[config.mk]
export PLATFORM = ihp-sg13g2
export DESIGN_NAME = uart_tx_fifo_reader
export DESIGN_NICKNAME = d
export VERILOG_FILES = /design/src/rtl/config_pkg.sv /design/src/rtl/uart_baud_counter.sv /design/src/rtl/uart_tx_fifo_reader.sv
export SDC_FILE = /design/constraint.sdc
export NUM_CORES = 1
export LEC_CHECK = 0
export BUFFER_PORTS_ARGS = -buffer_cell sg13g2_buf_2
export CORE_MARGIN = 25
export CORE_UTILIZATION = 45
export DETAILED_ROUTE_END_ITERATION = 12
export HOLD_SLACK_MARGIN = 0.1
export PLACE_DENSITY = 0.69
export SKIP_CTS_REPAIR_TIMING = 1
export SLEW_MARGIN = 10
export SYNTH_ARGS = -nofsm -noshare
export SYNTH_HDL_FRONTEND = slang
export SYNTH_SLANG_ARGS = --single-unit
[constraint.sdc]
create_clock -name clk -period 1.25 [get_ports clk]
set_input_delay 0.0625 -clock clk [delete_from_list [all_inputs] [get_ports clk]]
set_output_delay 0.0625 -clock clk [all_outputs]
set_load 0.1 [all_outputs]
[src/rtl/config_pkg.sv]
// Shared configuration for the UART transmit path: FIFO sizing and baud divider.
package config_pkg;

    localparam int unsigned FifoAddrWidth = 4;
    localparam int unsigned UartClkDiv    = 868;

endpackage

[src/rtl/uart_baud_counter.sv]
// Baud down-counter: load reloads ClkDiv-1, tick is high while the count is zero.
module uart_baud_counter #(
    parameter int unsigned ClkDiv = 868
) (
    input  logic clk,
    input  logic reset,
    input  logic load,
    output logic tick
);

    localparam int unsigned CntW = $clog2(ClkDiv);

    logic [CntW-1:0] count;

    // Count down from ClkDiv-1 to zero after each load, then hold at zero.
    always_ff @(posedge clk) begin
        if (!reset) begin
            count <= '0;
        end else if (load) begin
            count <= CntW'(ClkDiv - 1);
        end else if (count != '0) begin
            count <= count - 1'b1;
        end
    end

    // One bit period ends on the cycle the count reaches zero.
    always_comb begin
        tick = (count == '0);
    end

endmodule

[src/rtl/uart_tx_fifo_reader.sv]
// UART transmit FIFO reader: pulls bytes from interleaved_memory and sends 8N1
// frames, LSB first. Define UART_TX_PARITY_EN to add an even-parity bit (8E1).
module uart_tx_fifo_reader
    import config_pkg::*;
#(
    parameter int unsigned FifoAddrWidth = config_pkg::FifoAddrWidth,
    parameter int unsigned ClkDiv        = UartClkDiv
) (
    input  logic                     clk,
    input  logic                     reset,
    input  logic                     enable,
    input  logic [FifoAddrWidth-1:0] wr_ptr,
    output logic [FifoAddrWidth-1:0] read_addr,
    input  logic [7:0]               mem_data,
    output logic [FifoAddrWidth-1:0] rd_ptr,
    output logic                     tx,
    output logic                     busy
);

    typedef enum logic [2:0] {
        IDLE,
        FETCH,
        LOAD,
        START,
        DATA,
`ifdef UART_TX_PARITY_EN
        PARITY,
`endif
        STOP
    } tx_state_t;

    tx_state_t                state, state_nxt;
    logic [7:0]               shift, shift_nxt;
    logic [2:0]               bit_idx, bit_idx_nxt;
    logic [FifoAddrWidth-1:0] rd_nxt;
    logic                     empty;
    logic                     baud_load;
    logic                     baud_tick;
`ifdef UART_TX_PARITY_EN
    logic                     par, par_nxt;
`endif

    uart_baud_counter #(
        .ClkDiv (ClkDiv)
    ) u_baud (
        .clk   (clk),
        .reset (reset),
        .load  (baud_load),
        .tick  (baud_tick)
    );

    assign empty     = (rd_ptr == wr_ptr);
    assign read_addr = rd_ptr;

    // State, shift register, bit index and read pointer.
    always_ff @(posedge clk) begin
        if (!reset) begin
            state   <= IDLE;
            shift   <= '0;
            bit_idx <= '0;
            rd_ptr  <= '0;
`ifdef UART_TX_PARITY_EN
            par     <= 1'b0;
`endif
        end else begin
            state   <= state_nxt;
            shift   <= shift_nxt;
            bit_idx <= bit_idx_nxt;
            rd_ptr  <= rd_nxt;
`ifdef UART_TX_PARITY_EN
            par     <= par_nxt;
`endif
        end
    end

    // Next-state logic and line outputs; baud counter reloads on entry to each bit.
    always_comb begin
        state_nxt   = state;
        shift_nxt   = shift;
        bit_idx_nxt = bit_idx;
        rd_nxt      = rd_ptr;
        baud_load   = 1'b0;
        tx          = 1'b1;
        busy        = 1'b1;
`ifdef UART_TX_PARITY_EN
        par_nxt     = par;
`endif
        case (state)
            IDLE: begin
                busy = 1'b0;
                if (enable && !empty) begin
                    state_nxt = FETCH;
                end
            end
            FETCH: begin
                state_nxt = LOAD;
            end
            LOAD: begin
                shift_nxt   = mem_data;
                bit_idx_nxt = '0;
                rd_nxt      = rd_ptr + 1'b1;
                baud_load   = 1'b1;
                state_nxt   = START;
`ifdef UART_TX_PARITY_EN
                par_nxt     = ^mem_data;
`endif
            end
            START: begin
                tx = 1'b0;
                if (baud_tick) begin
                    baud_load = 1'b1;
                    state_nxt = DATA;
                end
            end
            DATA: begin
                tx = shift[0];
                if (baud_tick) begin
                    baud_load = 1'b1;
                    if (bit_idx == 3'd7) begin
`ifdef UART_TX_PARITY_EN
                        state_nxt = PARITY;
`else
                        state_nxt = STOP;
`endif
                    end else begin
                        shift_nxt   = {1'b0, shift[7:1]};
                        bit_idx_nxt = bit_idx + 1'b1;
                    end
                end
            end
`ifdef UART_TX_PARITY_EN
            PARITY: begin
                tx = par;
                if (baud_tick) begin
                    baud_load = 1'b1;
                    state_nxt = STOP;
                end
            end
`endif
            STOP: begin
                if (baud_tick) begin
                    state_nxt = (enable && !empty) ? FETCH : IDLE;
                end
            end
            default: begin
                state_nxt = IDLE;
            end
        endcase
    end

endmodule
Word-level counts from Yosys, hierarchy flattened
Cells that the tools add are included.

Register bits: 28. Bits of input ports: 15. Output and inout port bits: 10. Word-level logic and storage cells: 53.

Add/sub/neg operators: 3. Equality and inequality tests: 13. Muxes and demuxes: 19. Bitwise gates (word level): 1. Reductions and logical operators: 11.

Operators with widths (number): 3-bit 2-to-1 mux (7); 10-bit 2-to-1 mux (2); 3-bit case mux with 6 select lines (1); 8-bit 2-to-1 mux (2); 8-bit case mux with 2 select lines (1); 2-bit != test, second input constant (6); 10-bit zero test (1); 10-bit nonzero test (1); 10-bit by 1-bit subtractor with 10-bit output, second input constant (1); 3-bit == test, second input constant (3); 3-bit by 2-bit == test with 1-bit output, second input constant (2); 3-bit case mux with 2 select lines (1); 5-bit AND reduction (1); 4-bit by 1-bit adder with 4-bit output, second input constant (1); 4-bit == test (1); 1-bit case mux with 2 select lines (2); 2-bit nonzero test (2); 2-bit OR reduction (2); 3-bit by 1-bit adder with 3-bit output, second input constant (1); 3-bit by 1-bit == test with 1-bit output, second input constant (1); 3-bit zero test (1); 1-bit 2-to-1 mux (3); 3-bit AND reduction (1); 1-bit logical AND (1); 2 further kinds (2).

Longest topological paths before layout
Gate-level depths: netlist (run 1).

Word-level depth: 6. Gate-level depth with buffers: 8. Depth with buffers taken out: 5.

Modules after synthesis
Synthesis (run 1) repeated with hierarchy kept, for this count alone.

Cells, all modules: 180. Area, all modules: 2948.4 um2.

Modules (own cells, without submodules): uart_tx_fifo_reader (instances 1, cells an instance 122, area an instance 2003.1 um2, seq. area each 881.8 um2); uart_baud_counter (instances 1, cells an instance 58, area an instance 945.3 um2, seq. area each 489.9 um2).

Least setup slack after synthesis (run 1)
No wires, ideal clock.

Path type: register -> register. Start point: reg u_baud.count[0]. End point: reg shift[5]. Setup time: 0.129 ns. Arrival time: 1.181 ns. Required time: 1.121 ns. Slack: -0.060 ns. Cell stages (with the launch flop): 9. Buffers on the path: 3. Clock period less this slack: 1.310 ns. Cells stage by stage: dfrbpq_1 -> or4_1 -> buf_4 -> nor4_2 -> a21o_1 -> buf_8 -> buf_16 -> nor2b_2 -> nor3_2.

Longest elaborated chain between the ends: 3.

Ends and longest elaborated chain: start: declaration (RTL line uart_baud_counter.sv:13) `logic [CntW-1:0] count;`; start signal: assignment (RTL line uart_baud_counter.sv:20) `count <= CntW'(ClkDiv - 1);`; start signal: assignment (RTL line uart_baud_counter.sv:22) `count <= count - 1'b1;`; 10-bit zero test (RTL line uart_baud_counter.sv:28) `tick = (count == '0);`; 2-bit != test (no line); 3-bit AND reduction (no line); end signal: assignment (RTL line uart_tx_fifo_reader.sv:67) `shift <= shift_nxt;`; end: declaration (RTL line uart_tx_fifo_reader.sv:33) `logic [7:0] shift, shift_nxt;`.

Every way passes these cells. A chain may end at the register's enable or synchronous reset.

Worst setup path after layout (run 1)
Start point: reg u_baud.count[0]. End point: reg state[2].

Longest elaborated chain between the ends: 3. Elaborated cells between the ends (all ways): 5. Those cells by class: eq/ne: 3; reduce/logical: 2.

Ends and longest elaborated chain: 10-bit zero test (*) (RTL line uart_baud_counter.sv:28); 2-bit != test (no line); 5-bit AND reduction (no line) (*); end signal: assignment (RTL line uart_tx_fifo_reader.sv:66) `state <= state_nxt;`; end: declaration (RTL line uart_tx_fifo_reader.sv:32) `tx_state_t state, state_nxt;`.

Mark *: on every way between the ends. The rest lies on a longest branch, timed or not.

==> reports/qor.yml, run 1 <==
grt:
  grt_max_degree: 9
  grt_pass1_vias: 1380
  grt_pass1_wl_mm: 7.99
  antenna_found_initial: 0
  grt_overflow_total: 0
  track_usage: 0.0400
critical_path:
  endpoint_kind: "register"
  worstSetupPathType: "register to register"
  start_kind: "register"
  cp.required_ps: 1320
  r2r-end: "state[2]"
  r2r_cells: 6
  worstReg2RegStart: "u_baud.count[0]"
  r2r_slack_ps: 90
  arrival_ps: 1230
  cp_max_fo: 7
final_layout:
  final_cell_area_um2: 3610
  final_cell_mix: "28 x tiehi, 26 x dfrbpq_1, 25 x buf_2"
  drive_gt1_frac: 0.231
  area_delta_synth_final_pct: 21.8
  final_common_cell: "tiehi"
  n_antenna_cell: 0
  final_nets: 269
  layoutNonFillerInstCount: 255
  nFillCells: 387
worst_hold_path:
  worstHoldPathType: "primary input to register"
  min_path_cells: 4
  holdPathEnd: "shift[2]"
  hold_start: "mem_data[2]"
drt:
  viasPerCell: 5.38
  drt_iter0_markers: 75
  vias: 1373
  wirelength_mm: 5.06
  antenna_left: 0
  first_pass_iters: 4
  drcViolationCount: 0
  avgRoutedWirePerCell_um: 19.8
floorplanning:
  fp-row-count: 21
  die_x_um: 131
  start_util: 0.463
  num_tap_cells: 0
  ios: 25
  core-area_um2: 6400
  dieArea_um2: 17200
  die_h_um: 131
clock_network:
  clockBufferDepth: 2
  numCtsBuffers: 5
  cts_num_sinks: 28
  cts_root_buf: "buf_4"
  h-tree-depth: 2
  cts_tree: "done"
  cts.reportedPaths.clkPinSlew_ps: 50
  clk_latency_ps: 200
synthesis:
  synthTopCellsByArea: "dfrbpq_1 46%, nor2_1 5.6%, nor3_2 3.9%"
  synth_cells: 181
  ys_types: 33
  yosysTopAreaCell: "dfrbpq_1"
  synth-seq-cells: 28
  netlist.area_leader.share: 0.463
  synth_area_per_cell_um2: 16.4
  synth.yosys.warnings: 1
  netlist_area_um2: 2960
  ys_seq_area_frac: 0.463
  synth-main-ff-cell: "dfrbpq_1"
timing:
  hold-worst-slack_ps: 154
  fmax_ghz: 0.861
  min_period_over_period: 0.930
  slew_violations: 0
  finClkSkew_ps: 3.39
  hold_viol_final: 0
  slew_headroom: 0.909
  drv_fanout: 0
  rsz0062_at_grt: "yes"
  final.min_clock_period_ps: 1160
  setup-violations-final: 0
  worst_slew_pin_slew_ps: 229
status:
  status: "complete, no violations"
power:
  p_leak_uw: 0.185
  ir_drop_uv: 7370
  power_density_nw_per_um2: 821
place:
  dp.cells: 240
  placed_area_um2: 3380
  dp_hpwl_mm: 3.98
  place_congestion: 0.470
  io_buffers: 24
flow_run:
  cap_violations: 0
==> layer usage <==
layer	share of wire	wire length [µm]	vias to the layer above	GRT usage
Metal5	0	0	-	0
Metal4	0.014	73	0	0
Metal3	0.42	2110	16	0.0614
Metal2	0.57	2880	597	0.104
Metal1	-	-	760	-
==> metrics by stage <==
stage	total power [µW]	utilization	TNS, ps	worst slack (ps)
after floorplan	2320	-	-39.3	-19.6
after global placement	2500	0.529	0	89.6
after detailed placement	2510	0.529	0	39.2
after CTS	2880	0.543	0	24.0
after global routing	3130	0.563	-79.2	-32.2
final	2960	0.563	0	88.0
==> sequential cells by signal, summed over array words and instances (netlist names) <==
register      flops
bit_idx           3
rd_ptr            4
shift             8
state             3
u_baud.count     10
==> logic make-up (layout without fill, tap and decap cells) <==
group	after synthesis	after routing	share of synthesized area
buffers and inverters	20	67	0.0643
xor gates and xnor gates	8	8	0.0392
muxes	8	8	0.0509
other	1	28	0.00245
DFF	28	28	0.463
and+or+nand+nor	90	90	0.292
AOI/OAI and AO/OA	26	26	0.0882
==> critical path: stages, from the launching register on <==
cell      delay, ps
dfrbpq_2        210
or4_1           220
nor4_2          160
buf_2           150
and3_1          140
a22oi_1          70
nor2_1           80
==> synth_stat cells, types with 2 or more instances <==
| cell | instances |
|---|---|
| dfrbpq_1 | 28 |
| nor2_1 | 23 |
| nand2_1 | 13 |
| a21oi_1 | 12 |
| inv_1 | 9 |
| nor2b_1 | 9 |
| nor3_1 | 9 |
| buf_1 | 8 |
| nor3_2 | 7 |
| o21ai_1 | 7 |
| mux2_1 | 5 |
| nand4_1 | 5 |
| xnor2_1 | 5 |
| nand3_1 | 4 |
| nor4_1 | 4 |
| a221oi_1 | 3 |
| a22oi_1 | 3 |
| mux2_2 | 3 |
| nand2b_1 | 3 |
| xor2_1 | 3 |
| and2_1 | 2 |
| and3_1 | 2 |
| nor2b_2 | 2 |
| or2_1 | 2 |
| or3_2 | 2 |
==> worst max-delay path by stage <==
| stage | start | to | slack [ps] | cells after the start |
|---|---|---|---|---|
| 2_1_floorplan | u_baud.count[0] | shift[5] | -20 | 8 |
| 3_3_place_gp | u_baud.count[0] | u_baud.count[1] | 90 | 5 |
| 3_5_place_dp | u_baud.count[0] | u_baud.count[1] | 40 | 5 |
| 4_1_cts | u_baud.count[0] | u_baud.count[1] | 20 | 5 |
| 5_1_grt | u_baud.count[0] | state[2] | -30 | 6 |
| 6_report | u_baud.count[0] | state[2] | 90 | 6 |
==> report_power, final <==
group | switching [µW] | internal [µW]
combinational | 612 | 416
sequential | 91.3 | 1470
clock | 194 | 175
total | 898 | 2060
==> layout make-up <==
| class | instances | area, µm² | area share |
|---|---|---|---|
| Multi-Input combinational cell | 132 | 1420 | 0.394 |
| Inverter | 9 | 49.0 | 0.0136 |
| Clock buffer | 8 | 94.3 | 0.0262 |
| Tie cell | 28 | 203 | 0.0563 |
| Sequential cell | 28 | 1380 | 0.381 |
| Timing Repair Buffer | 50 | 464 | 0.129 |
Note: power is estimated with default switching activity, not from simulation.
==> run 2: changes to the inputs <==
- CORE_UTILIZATION: 45 -> 52
- PLACE_DENSITY: 0.69 -> 0.78
==> run 2 against run 1 <==
Wire length is 0.47% lower. Power is 1.1% lower. Sequential cell count stayed put. Count of clock-buffer cells in the layout stayed put. Core utilization is 9.8 points higher. Clock power hardly changed. Largest cell class unchanged. Sequential power hardly changed. Hold slack better by 2.2 ps. First-iteration DRC count is 16% higher. Setup slack worse by 30 ps. Register-to-register slack worse by 30 ps. Global-route usage is 0.44 points higher.
==> reports/qor.yml, run 2 (synthesis results as in run 1) <==
critical_path:
  crit_path_top_delay_cell: "or4_1"
  worstPathCellList: "or4_1 -> nor4_2 -> buf_2 -> and3_1 -> a22oi_1 -> nor2_1"
  crit_start: "u_baud.count[1]"
  max_stage_delay_ps: 240
  r2r-end: "state[2]"
  cp.required_ps: 1320
  arrival_ps: 1260
  endpoint_kind: "register"
  cp-endpoint: "state[2]"
  cp_max_fo: 7
  start_kind: "register"
  r2r_cells: 6
  worstReg2RegStart: "u_baud.count[1]"
  worstSetupPathType: "register to register"
  r2r_slack_ps: 60
floorplanning:
  dieArea_um2: 15700
  fp-row-count: 19
  start_util: 0.551
  core-area_um2: 5380
  num_tap_cells: 0
  ios: 25
  die_h_um: 125
  die_x_um: 125
flow_run:
  cap_violations: 0
final_layout:
  final_nets: 265
  layoutNonFillerInstCount: 251
  nFillCells: 277
  largest-register: "u_baud.count"
  final_cell_area_um2: 3560
  post-route-util: 0.662
  area_delta_synth_final_pct: 20.2
  largest_reg_flops: 10
  drive_gt1_frac: 0.235
  n_antenna_cell: 0
  final_cell_mix: "28 x tiehi, 28 x buf_2, 24 x dfrbpq_1"
  reg_top3: "u_baud.count (10), shift (8), rd_ptr (4)"
grt:
  grt_overflow_total: 0
  grt_pass1_wl_mm: 7.76
  grt_pass1_vias: 1318
  track_usage: 0.0444
  antenna_found_initial: 0
  grt_max_degree: 9
clock_network:
  cts_num_sinks: 28
  h-tree-depth: 2
  cts_root_buf: "buf_4"
  clockBufferDepth: 2
  numCtsBuffers: 5
  cts_tree: "done"
  clk_latency_ps: 200
  cts.reportedPaths.clkPinSlew_ps: 50
drt:
  vias: 1318
  antenna_left: 0
  wirelength_mm: 5.04
  avgRoutedWirePerCell_um: 20.1
  viasPerCell: 5.25
  drt_iter0_markers: 87
  first_pass_iters: 4
  drcViolationCount: 0
timing:
  slew_violations: 0
  fin_setup_tns_ps: 0
  drv_fanout: 0
  setup-violations-final: 0
  worst_slew_pin_slew_ps: 229
  fmax_ghz: 0.839
  final.min_clock_period_ps: 1190
  finClkSkew_ps: 3.74
  hold_viol_final: 0
  rsz0062_at_grt: "yes"
  slew_headroom: 0.909
  hold-worst-slack_ps: 156
  min_period_over_period: 0.953
worst_hold_path:
  worstHoldPathType: "primary input to register"
power:
  power_density_nw_per_um2: 823
  ir_drop_uv: 3200
  p_leak_uw: 0.129
place:
  dp.cells: 237
  io_buffers: 24
  place_congestion: 0.457
  placed_area_um2: 3350
  dp_hpwl_mm: 3.97
status:
  status: "complete, no violations"
==> run 2: changes by cell type in the layout (fill, tap and decap cells not counted), moves of 2 or more <==
cell      change
buf_1         -4
buf_2         +3
nor2b_1       +3
nor2b_2       -3
buf_4         -2
dfrbpq_1      -2
dfrbpq_2      +2
==> run 2: final cells by class <==
type,count,area (µm²),share of cell area
clock buffer,8,94.3,0.0265
timing repair buffer,46,410,0.115
inverter,9,49.0,0.0138
tie,28,203,0.0571
sequential,28,1380,0.388
multi-input combinational,132,1420,0.400
==> run 2: worst min-delay path by stage <==
stage	start	to	slack [ps]	depth (start not counted)
global placement	mem_data[7]	shift[7]	250	3
global route	mem_data[4]	shift[4]	150	4
detailed placement	mem_data[7]	shift[7]	250	3
CTS	mem_data[7]	shift[7]	40	3
finish	enable	state[0]	160	5
floorplan	reset	shift[7]	160	2
==> run 2: power by group <==
group / total (µW) / internal (µW) / switching, µW
logic: 973 / 388 / 585
registers: 1580 / 1480 / 108
clock network: 370 / 175 / 195
==> run 2: critical path, delay by kind of cell (launching register included) <==
kind	cells	cell delay [ps]
buf+inv	1	160
simple gates	4	610
compound gates	1	80
flops	1	210
==> run 2: metrics by stage <==
stage	setup WS [ps]	total power, µW
2_1_floorplan	-19.6	2320
3_3_place_gp	21.4	2470
3_5_place_dp	-10.6	2500
4_1_cts	-24.7	2860
5_1_grt	-13.4	3100
6_report	58.5	2930
==> run 2: layer usage <==
metal   vias up  track usage  wire length, µm  share of wire
Metal2      544        0.123             3070           0.61
Metal5        -            0                0              0
Metal4        0            0              125          0.025
Metal1      752            -                -              -
Metal3       22       0.0618             1840           0.37
